==> src/rtl/bus_arbiter.sv <==
// Round-robin arbiter driving one requester's byte onto the shared register-bank bus
// and pulsing the matching register load strobe. Optional burst locking via `ARB_LOCK_EN.
module bus_arbiter #(
    parameter int NREQ      = 4,
    parameter int NDST      = 4,
    parameter int W         = 8,
    parameter int MAX_BURST = 8,
    localparam int DW       = (NDST > 1) ? $clog2(NDST) : 1
) (
    input  logic                 clk,
    input  logic                 clr_n,
    input  logic [NREQ-1:0]      req,
    input  logic [NREQ*DW-1:0]   dst,
    input  logic [NREQ*W-1:0]    data,
`ifdef ARB_LOCK_EN
    input  logic [NREQ-1:0]      lock,
`endif
    output logic [NREQ-1:0]      gnt,
    output logic [W-1:0]         bus,
    output logic [NDST-1:0]      load,
    output logic                 busy,
    output logic                 err
);

    localparam int PW = $clog2(NREQ);

    typedef enum logic {IDLE, XFER} state_t;

    state_t          state;
    logic [PW-1:0]   ptr;
    logic [PW-1:0]   win;
    logic [PW-1:0]   pick;
    logic            any_req;
    int              idx;
    logic [PW-1:0]   sel;
    logic [DW-1:0]   sel_dst;
    logic [W-1:0]    sel_data;
    logic            sel_bad;
    logic [NDST-1:0] sel_load;
    logic [NREQ-1:0] sel_gnt;
    logic            extend;

    // Scan downward from the farthest slot so the nearest set bit at or after ptr wins.
    always_comb begin
        // NOTE: every combinational output gets a default first, so no path leaves it unassigned (no latch).
        pick    = ptr;
        any_req = 1'b0;
        idx     = 0;
        for (int k = NREQ - 1; k >= 0; k--) begin
            idx = int'(ptr) + k;
            if (idx >= NREQ) idx = idx - NREQ;
            if (req[idx]) begin
                pick    = PW'(idx);
                any_req = 1'b1;
            end
        end
    end

    // In IDLE the candidate is the fresh winner; in XFER it is the held owner (burst resample).
    always_comb begin
        sel      = (state == IDLE) ? pick : win;
        sel_dst  = dst[int'(sel)*DW +: DW];
        sel_data = data[int'(sel)*W +: W];
        sel_bad  = int'(sel_dst) >= NDST;
        sel_load = '0;
        for (int i = 0; i < NDST; i++) sel_load[i] = (int'(sel_dst) == i);
        sel_gnt  = '0;
        for (int i = 0; i < NREQ; i++) sel_gnt[i] = (int'(sel) == i);
    end

`ifdef ARB_LOCK_EN
    localparam int CW = $clog2(MAX_BURST + 1);
    logic [CW-1:0] count;
    assign extend = lock[win] && req[win] && (int'(count) < MAX_BURST - 1);
`else
    assign extend = 1'b0;
`endif

    always_ff @(posedge clk or negedge clr_n) begin
        if (!clr_n) begin
            // NOTE: state uses non-blocking assignments so every register samples pre-edge values.
            state <= IDLE;
            gnt   <= '0;
            bus   <= '0;
            load  <= '0;
            busy  <= 1'b0;
            err   <= 1'b0;
            ptr   <= '0;
            win   <= '0;
`ifdef ARB_LOCK_EN
            count <= '0;
`endif
        end else begin
            case (state)
                IDLE: begin
                    if (any_req) begin
                        win   <= pick;
                        gnt   <= sel_gnt;
                        bus   <= sel_data;
                        load  <= sel_load;
                        err   <= sel_bad;
                        busy  <= 1'b1;
                        state <= XFER;
`ifdef ARB_LOCK_EN
                        count <= '0;
`endif
                    end else begin
                        gnt  <= '0;
                        bus  <= '0;
                        load <= '0;
                        err  <= 1'b0;
                        busy <= 1'b0;
                    end
                end
                XFER: begin
                    if (extend) begin
                        bus  <= sel_data;
                        load <= sel_load;
                        err  <= sel_bad;
`ifdef ARB_LOCK_EN
                        count <= count + 1'b1;
`endif
                    end else begin
                        gnt   <= '0;
                        bus   <= '0;
                        load  <= '0;
                        err   <= 1'b0;
                        busy  <= 1'b0;
                        ptr   <= (int'(win) == NREQ - 1) ? '0 : win + 1'b1;
                        state <= IDLE;
`ifdef ARB_LOCK_EN
                        count <= '0;
`endif
                    end
                end
                default: state <= IDLE;
            endcase
        end
    end

endmodule

==> config.mk <==
export PLATFORM = asap7
export DESIGN_NAME = bus_arbiter
export DESIGN_NICKNAME = d
export VERILOG_FILES = /design/src/rtl/bus_arbiter.sv
export SDC_FILE = /design/constraint.sdc
export NUM_CORES = 1
export LEC_CHECK = 0
export ABC_AREA = 0
export BUFFER_PORTS_ARGS = -buffer_cell BUFx2_ASAP7_75t_R
export CORE_UTILIZATION = 35
export CORNER = BC
export DETAILED_ROUTE_END_ITERATION = 10
export PLACE_DENSITY_LB_ADDON = 0.1
export RECOVER_POWER = 100
export SYNTH_ARGS = -nofsm -noshare
export SYNTH_HDL_FRONTEND = slang
export SYNTH_SLANG_ARGS = --single-unit
==> constraint.sdc <==
# times in ps, capacitances in fF
create_clock -name clk -period 270 [get_ports clk]
set_input_delay 13.5 -clock clk [delete_from_list [all_inputs] [get_ports clk]]
set_output_delay 13.5 -clock clk [all_outputs]
set_load 5 [all_outputs]
# Word level (Yosys, flattened, before mapping)
# Index checks and enable logic that the tools add are counted.
[classes]
n_reduce_logical = 3
order_cmp = 8
bitwise_logic = 1
shifts = 2
n_addsub = 8
eq_ne = 7
mux = 34
[op_table]
columns = ["cell", "n"]
rows = [
  ["$lt 32x4->1 const B", 4],
  ["$mux 32", 4],
  ["$shiftx 32x6->8", 1],
  ["$pmux 4 s2", 2],
  ["$pmux 8 s2", 1],
  ["$mux 1", 13],
  ["$mux 2", 6],
  ["$sub 3x3->4 const B", 3],
  ["$ge 3x3->1 const B", 3],
  ["$bmux 1 s2", 4],
  ["$eq 2x2->1 const B", 4],
  ["$mux 4", 2],
  ["$mux 8", 1],
  ["$shiftx 8x4->2", 1],
  ["$add 2x2->3 const B", 2],
  ["$eq 2x1->1 const B", 3],
  ["$logic_not 2->1", 2],
  ["$sub 2x3->4 const B", 1],
  ["$add 2x1->3 const B", 1],
  ["$ge 2x3->1 const B", 1],
  ["$add 2x1->2 const B", 1],
  ["$pmux 1 s2", 1],
  ["$reduce_and 2->1", 1],
  ["$not 1->1", 1],
]
[word_totals]
output_inout_bits = 18
in_bits = 46
wordCells = 69
reg_bits = 21

# Logic depth before layout (Yosys ltp)
# Gate-level depths: netlist of run 1.
[logic_depth]
word_depth = 15
mapped_depth = 7
ltp_nobuf = 6

# Least setup slack after synthesis of run 1
# OpenSTA, ideal clock, no wires.
[synth_path]
path_type = "reg-to-reg"
startpoint = "reg ptr[1]"
endpoint = "reg load[0]"
arrival_time_ps = 189.4
period_less_slack_ps = 204.7
n_path_buf = 1
path_stages_with_launch = 8
setup_slack_ps = 65.3
required_time_ps = 254.7
setup_time_ps = 15.3
cell_sequence = "DFFASRHQNx1 INVx1 AO221x1 AOI221x1 BUFx6f OA21x2 OR4x1 AOI22x1"
[synth_via]
elab_chain_cells = 15
elab_cells_between_ends = 40
cone_classes = "7 x add/sub; 4 x order compare; 1 x shift; 27 x mux; 1 x reduce/logical"
[synth_rtl]
columns = ["element", "line", "source"]
rows = [
  ["start: declaration", "30", "logic [PW-1:0] ptr;"],
  ["start signal: assignment", "129", "ptr <= (int'(win) == NREQ - 1) ? '0 : win + 1'b1;"],
  ["$add 2x2->3", "50", "idx = int'(ptr) + k;"],
  ["$sub 3x3->4 or $ge 3x3->1 (tied branches)", "51", "if (idx >= NREQ) idx = idx - NREQ;"],
  ["$mux 32", "51", ""],
  ["$bmux 1 s2", "52", "if (req[idx]) begin"],
  ["$mux 1 (implied by the code) (2 in series)", "52", ""],
  ["$mux 2 (4 in series)", "52", ""],
  ["$mux 2", "61", "sel = (state == IDLE) ? pick : win;"],
  ["$shiftx 8x4->2", "62", "sel_dst = dst[int'(sel)*DW +: DW];"],
  ["$logic_not 2->1", "66", "for (int i = 0; i < NDST; i++) sel_load[i] = (int'(sel_dst) == i);"],
  ["$mux 4 (*)", "96", "if (any_req) begin"],
  ["$pmux 4 s2 (*)", "94", "case (state)"],
  ["end signal: assignment", "100", "load <= sel_load;"],
  ["end signal: assignment", "118", "load <= sel_load;"],
  ["end: declaration", "20", "output logic [NDST-1:0] load,"],
]
# Mark *: on every way between the ends. The rest lies on a longest branch, timed or not. The select of a mux whose other input is x is not followed.
# A chain may end at the register's enable or synchronous reset.

# Final worst setup path of run 1
[layout_path]
startpoint = "reg state"
endpoint = "reg bus[5]"
[layout_via]
elab_chain_cells = 4
elab_cells_between_ends = 5
cone_classes = "1 x shift; 3 x mux; 1 x bitwise"
[layout_rtl]
columns = ["element", "line", "source"]
rows = [
  ["start: declaration", "29", "state_t state;"],
  ["start signal: assignment", "82", "state <= IDLE;"],
  ["start signal: assignment", "103", "state <= XFER;"],
  ["start signal: assignment", "130", "state <= IDLE;"],
  ["$mux 2", "61", ""],
  ["$shiftx 32x6->8", "63", "sel_data = data[int'(sel)*W +: W];"],
  ["$mux 8", "96", ""],
  ["$pmux 8 s2 (*)", "94", ""],
  ["end signal: assignment", "99", "bus <= sel_data;"],
  ["end signal: assignment", "117", "bus <= sel_data;"],
  ["end: declaration", "19", "output logic [W-1:0] bus,"],
]
# Mark *: on every way between the ends. The rest lies on a longest branch, timed or not.

==> metrics.csv, run 1 <==
stage;metric;value;unit
outcome;status;finished, final reports clean;
synth;largest family of logic cells by synthesized area;compound AO/OA/AOI/OAI gates;
power;switching power;0.313;mW
synth;cells after synthesis;147;
run;Max-Cap Viols;0;
power;sequential share of power;0.291;
clock_tree;CTS root buffer;BUFx2;
global_route;global-route wire length before repair;706;um
cells_and_area;share of cells above drive strength 1;0.433;
sta;period utilization;0.853;
cells_and_area;n_diodes;0;
power;Worst IR Drop VDD;3.79;mV
routing;DR WL/cell;1.56;um
sta;Achievable Freq;4.34;GHz
die;CORE AREA;53.9;um^2
power;Comb pwr share;0.603;
routing;1st-iter DRT viols;36;
synth;Synth warnings;1;
die;I/O pins;64;
die;Rows;27;
clock_tree;clock sink count;21;
critical_path;Critical Path RT;292;ps
sta;final hold vios;0;
die;starting density of the core;0.362;
worst_hold_path;worst hold path class;in -> reg;
critical_path;Crit Path Class;reg -> reg;
synth;share of the synthesized area in the top cell type;0.408;
synth;ys async rst share;1.00;
power;LEAKAGE;12.2;nW
sta;final slew viol count;0;
clock_tree;clk buf depth;2;
routing;number of vias per cell;5.75;
placed_design;Placed Cells;278;
sta;Slew HR;0.788;
sta;Final Setup Violations;0;
routing;final WL;444;um
synth;Yosys reg bits;21;
clock_tree;Max H-tree Level;1;
clock_tree;Worst-path clk slew;28;ps
routing;Remaining DRCs;0;
power;switching share of power;0.435;
cells_and_area;# nets final;278;
synth;largest area contributor in the netlist;DFFASRHQNx1;
power;Pint;0.408;mW
placed_design;HPWL after detailed placement;364;um
cells_and_area;Layout area overhead;36.7;%
die;die height;9.47;um
critical_path;Worst Path Max Fanout;18;
global_route;vias in the first global route;1569;
synth;part of the Yosys area used for sequential elements;0.408;
clock_tree;TritonCTS Buffers;3;
routing;DRT Pass-1 Iters;3;
synth;synthesized cell area;19.5;um^2
clock_tree;Post-CTS Setup Bufs;0;
synth;ys flop type;DFFASRHQNx1;
synth;most common cell in the netlist;INVx1;
clock_tree;CTS tree;built;
sta;total negative slack;0;ps
global_route;largest net degree at the start of global routing;22;
synth;compound-cell area share of the yosys netlist;0.370;
power;clock network fraction of design power;0.106;
synth;post-synthesis simple-gate area fraction;0.122;
cells_and_area;# fillers;317;
synth;synth cell count leaders;INVx1, DFFASRHQNx1, AO21x1;
sta;fin crit period;230;ps
placed_design;GPL Wtd Cong;0.507;
synth;post-synthesis xor/xnor area fraction;0.00822;
cells_and_area;Layout Cells excl Fill;285;
critical_path;startpoint types;register;
synth;Mean Syn Cell Area;0.133;um^2
sta;actual slew at the worst max-slew pin;67.8;ps
routing;post-route ant nets;0;
placed_design;area of placed instances;26.0;um^2
clock_tree;Clk Latency, worst-skew pair;35;ps
clock_tree;CTS Hold Bufs;3;
global_route;Total GRT Usage;0.0632;
synth;Synth cell types;28;
synth;cells taking the most area after synthesis;DFFASRHQNx1, OA21x2, AO21x1;
global_route;GRT overflow;0;
die;die area;89.6;um^2
critical_path;worst path arrival time;252;ps
power;Power per Cell Area;27000;nW/um^2
synth;Adder-Cell Fraction of Synth Area;0;
sta;clk_skew;3.52;ps
cells_and_area;final instance area;26.7;um^2
die;Die Span X;9.47;um
sta;RSZ-0062 raised after global routing;no;
routing;via count;1640;
clock_tree;PostCTS Resize Cnt;0;
critical_path;Critical Path End Type;register;
placed_design;count of input and output buffers;62;
[sequential cells by signal (all words and copies together), names as in the netlist]
register  flops
win           2
load          4
state         1
ptr           2
gnt           4
bus           8
[final timing paths]
| path | cells after the start | slack (ps) | from | endpoint |
|---|---|---|---|---|
| worst max-delay path | 6 | 40 | state | bus[5] |
| worst min-delay path | 3 | 2 | data[1] | bus[1] |
| worst max register to register | 6 | 40 | state | bus[5] |
| worst min register to register | 1 | 46 | win[1] | win[1] |
| max in group asynchronous | 3 | 247 | clr_n | win[1] |
| min in group asynchronous | 3 | 4 | clr_n | gnt[1] |
[cell usage in the layout (no fill, tap or decap)]
cell type and instances:
BUFx2 69, NAND3x1 1, OR3x1 3, OAI21x1 5, DFFASRHQNx1 21, OR4x1 3, NOR2x1 4, TIEHIx1 21
AO22x1 8, OA211x2 1, XOR2x2 1, OA22x2 1, AND2x2 5, INVx1 23, BUFx3 1, AND3x1 4
TIELOx1 1, BUFx12 1, AOI221x1 1, NAND2x1 5, AOI22x1 2, AOI21x1 4, AO21x1 20, OR2x2 1
OA21x2 19, AO221x1 3, AO32x1 2, INVx2 1
[critical path, cell delays in order (launching register included)]
cell and delay [ps]:
DFFASRHQNx1 60, INVx1 29, AOI221x1 29, BUFx2 37
OA21x2 25, AO21x1 12, AO22x1 18
[logic make-up after synthesis]
logic type | after synthesis
compound gates | 66
flops | 21
buf+inv | 31
other cells | 2
xor+xnor | 1
simple gates | 26
[layout make-up]
cell class                 instances  area [um^2]  area share
multi-input combinational         93         9.77       0.366
sequential                        21         7.96       0.298
timing repair buffer              67         4.90       0.184
tap                               54         1.57      0.0590
tie                               22        0.962      0.0361
inverter                          24         1.06      0.0399
clock buffer                       4        0.452      0.0169
[per-layer routing]
metal	part of all wire	up-vias	track usage	wire [um]
M1	-	657	-	-
M2	0.41	840	0.142	180
M3	0.42	101	0.111	188
M4	0.086	42	0.0231	38
M5	0.081	0	0.0367	36
M6	0	0	0	0
M7	0	-	0	0
[metrics by stage]
step / hold slack, ps / util / power (mW) / setup slack, ps
after global placement: 25.1 / 0.483 / 0.649 / 58.7
final: 2.32 / 0.495 / 0.721 / 39.7
after floorplan: -3.40 / - / 0.568 / 65.3
after detailed placement: 25.0 / 0.483 / 0.649 / 57.1
after CTS: 1.30 / 0.495 / 0.725 / 54.4
after global routing: 0.513 / 0.495 / 0.746 / 33.5
[power by group through the flow]
stage	sequential, mW	combinational, mW	clock (mW)
after floorplan	0.208	0.360	0
after global placement	0.214	0.436	0
after detailed placement	0.214	0.435	0
after CTS	0.210	0.437	0.0779
after global routing	0.213	0.452	0.0814
final	0.210	0.435	0.0765
(Power assumes the default switching activity.)
==> run 2, diff against run 1 <==
MAX_ROUTING_LAYER = M5   (was default)
==> run 2 against run 1 <==
Global-route usage is 2.0 points higher. Highest routed layer unchanged. Critical endpoint unchanged. Core utilization down 0.43 points. Critical path depth increased by 1.
==> metrics.csv, run 2 (synthesis results as in run 1) <==
stage;metric;value;unit
global_route;GRT overflow;0;
cells_and_area;Top Registers;bus (8), gnt (4), load (4);
power;switching share of power;0.446;
cells_and_area;share of cells above drive strength 1;0.430;
die;starting density of the core;0.362;
worst_hold_path;worst hold path class;in -> reg;
clock_tree;clk buf depth;2;
sta;final worst slack;44.4;ps
die;Die Span X;9.47;um
critical_path;Worst Path Max Fanout;18;
routing;final WL;461;um
sta;Achievable Freq;4.43;GHz
routing;DR WL/cell;1.62;um
routing;1st-iter DRT viols;36;
cells_and_area;fin util;0.490;
power;Worst IR Drop VDD;4.05;mV
outcome;status;finished, final reports clean;
worst_hold_path;Hold Path Depth;4;
routing;post-route ant nets;0;
power;Power per Cell Area;26400;nW/um^2
sta;period utilization;0.836;
sta;fin crit period;226;ps
global_route;global-route wire length before repair;725;um
clock_tree;PostCTS Resize Cnt;0;
critical_path;r2r worst-path depth;7;
die;Rows;27;
routing;via count;1623;
cells_and_area;sequential cell area;7.96;um^2
clock_tree;CTS tree;built;
routing;number of vias per cell;5.71;
cells_and_area;leading cell types in the layout, fill and taps excluded;BUFx2, INVx1, DFFASRHQNx1, TIEHIx1, AO21x1;
critical_path;critical path cell sequence;INVx1 -> AO221x1 -> AOI221x1 -> BUFx2 -> OA21x2 -> AO21x1 -> AO22x1;
sta;RSZ-0062 raised after global routing;no;
power;LEAKAGE;12.0;nW
clock_tree;Worst-path clk slew;26;ps
critical_path;startpoint types;register;
sta;final slew viol count;0;
clock_tree;TritonCTS Buffers;3;
global_route;vias in the first global route;1558;
die;CORE AREA;53.9;um^2
power;total power;0.699;mW
sta;final hold vios;0;
sta;Slew HR;0.787;
cells_and_area;n_diodes;0;
cells_and_area;Layout Cells excl Fill;284;
routing;DRT Pass-1 Iters;3;
cells_and_area;# fillers;344;
clock_tree;Post-CTS Setup Bufs;0;
routing;Remaining DRCs;0;
critical_path;Crit Path Class;reg -> reg;
power;Pint;0.387;mW
sta;Final Setup Violations;0;
power;switching power;0.311;mW
die;die height;9.47;um
die;I/O pins;64;
critical_path;Critical Path RT;292;ps
power;Comb pwr share;0.621;
global_route;largest net degree at the start of global routing;22;
clock_tree;Max H-tree Level;1;
die;die area;89.6;um^2
cells_and_area;Layout area overhead;35.5;%
clock_tree;CTS root buffer;BUFx2;
clock_tree;Clk Latency, worst-skew pair;34;ps
global_route;Total GRT Usage;0.0831;
placed_design;GPL Wtd Cong;0.535;
placed_design;HPWL after detailed placement;375;um
placed_design;count of input and output buffers;62;
critical_path;Critical Path End Type;register;
sta;actual slew at the worst max-slew pin;68.2;ps
cells_and_area;commonest non-fill, non-tap cell in the layout;BUFx2;
run;Max-Cap Viols;0;
cells_and_area;multi-input logic area;9.77;um^2
cells_and_area;# nets final;277;
power;clock network fraction of design power;0.079;
cells_and_area;most flop-heavy register;bus;
placed_design;Placed Cells;278;
critical_path;CP max stage cell;DFFASRHQNx1;
critical_path;worst path arrival time;248;ps
placed_design;Place WS;56.5;ps
cells_and_area;max reg flops;8;
critical_path;crit-path max cell delay;55;ps
power;sequential share of power;0.300;
sta;clk_skew;3.12;ps
clock_tree;clock sink count;21;
sta;total negative slack;0;ps
==> run 2: changes by cell type in the layout (fill, tap and decap cells not counted) <==
cell    previous run  this run
BUFx12             1         0
==> run 2: timing repair <==
| item | 4_1_cts | 5_1_grt |
|---|---|---|
| endpoints found under the setup margin | 0 | 0 |
| endpoints found under the hold margin | 21 | 0 |
| hold buffers | 2 | 0 |
==> run 2: worst max-delay path, delay by kind of cell (launching register included) <==
family	cells	cell delay, ps
compound gates	5	105
flops	1	55
buf+inv	2	50
==> run 2: layer usage <==
layer / track usage / up-vias / wire length (um)
M1: - / 655 / -
M7: - / - / 0
M4: 0.0217 / 42 / 30
M2: 0.150 / 845 / 201
M3: 0.109 / 81 / 191
M6: - / 0 / 0
M5: 0.0348 / 0 / 38
==> run 2: layout make-up <==
cell class	count	area share
tie	22	0.0364
sequential	21	0.301
timing repair buffer	66	0.182
clock buffer	4	0.0110
tap	54	0.0595
inverter	24	0.0402
multi-input combinational	93	0.369
==> run 2: stage by stage <==
stage | cell area (um^2) | hold WS (ps)
4_1_cts | 26.5 | 0.249
3_5_place_dp | 26.0 | 25.3
2_1_floorplan | 20.4 | -3.40
3_3_place_gp | 26.0 | 24.9
6_report | 26.4 | 1.34
5_1_grt | 26.4 | 0.0691
==> run 2: worst paths after layout <==
path	from	to	slack, ps
hold reg to reg	win[1]	win[1]	46
setup reg to reg	ptr[1]	bus[5]	44
max in group asynchronous	clr_n	bus[4]	246
hold / removal	dst[3]	load[1]	1
min in group asynchronous	clr_n	gnt[2]	6
setup / recovery	ptr[1]	bus[5]	44
==> run 2: power groups by stage <==
stage | clock [mW] | sequential (mW) | combinational [mW]
after floorplan | 0 | 0.208 | 0.360
after global placement | 0 | 0.214 | 0.435
after detailed placement | 0 | 0.215 | 0.436
after CTS | 0.0565 | 0.210 | 0.437
after global routing | 0.0589 | 0.212 | 0.453
final | 0.0549 | 0.210 | 0.434
==> run 3, diff against run 2 <==
clock period = 215 ps   (was 270 ps; I/O delays follow)
==> run 3 against run 2 <==
Setup slack worse by 41 ps. Count of clock-buffer cells in the layout unchanged. Sequential cell count did not move. Highest routed layer unchanged. Critical path type unchanged. Critical path depth unchanged. Largest power group unchanged. First-iteration DRC count is 33% lower. Wire length increased by 4.8%. Cell count grew 8.8%.
==> metrics.csv, run 3 (synthesis results as in run 1) <==
stage;metric;value;unit
clock_tree;CTS root buffer;BUFx2;
power;Comb pwr share;0.647;
routing;via count;1758;
global_route;largest net degree at the start of global routing;22;
sta;Final Setup Violations;0;
cells_and_area;Layout area overhead;46.1;%
die;die area;89.6;um^2
routing;WL M4;51;um
sta;period utilization;0.984;
power;LEAKAGE;13.4;nW
routing;DRT Pass-1 Iters;3;
critical_path;worst path arrival time;234;ps
critical_path;startpoint types;register;
sta;fin crit period;212;ps
sta;worst hold slack;2.27;ps
clock_tree;Worst-path clk slew;26;ps
run;Max-Cap Viols;0;
cells_and_area;final instance area;28.5;um^2
sta;actual slew at the worst max-slew pin;66.9;ps
die;CORE AREA;53.9;um^2
placed_design;Placed Cells;281;
critical_path;Critical Path RT;237;ps
placed_design;count of input and output buffers;62;
global_route;global-route wire length before repair;779;um
routing;post-route ant nets;0;
sta;final slew viol count;0;
routing;1st-iter DRT viols;24;
power;switching share of power;0.435;
critical_path;Crit Path Class;reg -> reg;
cells_and_area;most flop-heavy register;bus;
die;Rows;27;
die;die height;9.47;um
cells_and_area;share of cells above drive strength 1;0.494;
die;Die Span X;9.47;um
power;Worst IR Drop VDD;5.07;mV
outcome;status;finished, final reports clean;
sta;clk_skew;2.72;ps
clock_tree;TritonCTS Buffers;3;
routing;Remaining DRCs;0;
global_route;vias in the first global route;1666;
placed_design;HPWL after detailed placement;383;um
global_route;GRT overflow;0;
power;Pint;0.526;mW
clock_tree;clk buf depth;2;
routing;number of vias per cell;5.69;
cells_and_area;commonest non-fill, non-tap cell in the layout;BUFx2;
die;I/O pins;64;
power;sequential share of power;0.279;
sta;Slew HR;0.791;
power;Power per Cell Area;32700;nW/um^2
global_route;Total GRT Usage;0.0890;
cells_and_area;Top Registers;bus (8), gnt (4), load (4);
routing;wl on M2;181;um
clock_tree;clock sink count;21;
placed_design;area of placed instances;26.3;um^2
clock_tree;Max H-tree Level;1;
cells_and_area;# nets final;302;
cells_and_area;n_diodes;0;
routing;DR WL/cell;1.56;um
worst_hold_path;worst hold path class;in -> reg;
cells_and_area;max reg flops;8;
cells_and_area;Layout Cells excl Fill;309;
clock_tree;CTS tree;built;
sta;RSZ-0062 raised after global routing;yes;
sta;final hold vios;0;
die;starting density of the core;0.362;
critical_path;Worst Path Max Fanout;16;
power;clock network fraction of design power;0.075;
sta;Achievable Freq;4.73;GHz
clock_tree;Clk Latency, worst-skew pair;35;ps
cells_and_area;leading cell types in the layout, fill and taps excluded;BUFx2, INVx1, DFFASRHQNx1, TIEHIx1, AO21x1;
routing;M3 wire len;214;um
power;switching power;0.406;mW
cells_and_area;# fillers;315;
placed_design;GPL Wtd Cong;0.534;
routing;final WL;483;um
routing;top layer in use;M5;
critical_path;Critical Path End Type;register;
## run 3: cell count changes in the layout (fill, tap and decap cells not counted)
cell / delta
INVx1: -1
NOR2x1: -1
INVx2: +1
NOR2x2: +1
BUFx2: +15
BUFx5: +1
BUFx3: +9
## run 3: power groups by stage
| stage | Clock, mW | Sequential, mW | Combinational [mW] |
|---|---|---|---|
| 6_report | 0.0698 | 0.260 | 0.602 |
| 5_1_grt | 0.0757 | 0.263 | 0.628 |
| 4_1_cts | 0.0724 | 0.261 | 0.568 |
| 3_5_place_dp | 0 | 0.266 | 0.561 |
| 3_3_place_gp | 0 | 0.266 | 0.561 |
| 2_1_floorplan | 0 | 0.261 | 0.452 |
## run 3: per-stage QoR
stage | power [mW] | setup WS (ps) | utilization | TNS (ps)
5_1_grt | 0.966 | -0.994 | 0.529 | -0.994
3_5_place_dp | 0.827 | 6.40 | 0.488 | 0
3_3_place_gp | 0.827 | 6.35 | 0.488 | 0
2_1_floorplan | 0.713 | 10.3 | - | 0
4_1_cts | 0.902 | 1.59 | 0.517 | 0
6_report | 0.932 | 3.45 | 0.529 | 0
## run 3: per-layer routing
metal / vias up / GRT usage
M7: - / -
M6: 0 / -
M5: 0 / 0.0353
M4: 40 / 0.0259
M3: 118 / 0.123
M2: 895 / 0.153
M1: 705 / -
## run 3: final cells by class
type | count | area, um^2 | share of cell area
Sequential cell | 21 | 7.96 | 0.279
Clock buffer | 4 | 0.292 | 0.0102
Tie cell | 22 | 0.962 | 0.0337
Timing Repair Buffer | 91 | 6.82 | 0.239
Inverter | 24 | 1.08 | 0.0378
Tap cell | 54 | 1.57 | 0.0552
Multi-Input combinational cell | 93 | 9.83 | 0.345
## run 3: critical path: stages (launching register included)
cell and delay [ps]:
DFFASRHQNx1 52, BUFx3 18, AO221x1 26, AOI221x1 22, BUFx5 29, OA21x2 19
AO21x1 10, AO22x1 19
## run 3: repair_timing
action | in CTS | in global routing
hold endpoints to repair | 31 | 0
endpoints found under the setup margin | 0 | 11
hold buffers | 18 | 0
gates resized for setup | 0 | 2
setup buffers | 0 | 6
## run 3: final timing paths
path                       startpoint      end  slack (ps)  cells past startpoint
setup / recovery               ptr[1]   bus[6]           3                      7
hold / removal                 dst[7]  load[1]           2                      4
setup reg to reg               ptr[1]   bus[6]           3                      7
hold reg to reg                win[1]   win[1]          47                      1
max in group asynchronous       clr_n   bus[0]         196                      3
min in group asynchronous       clr_n   gnt[0]           5                      3
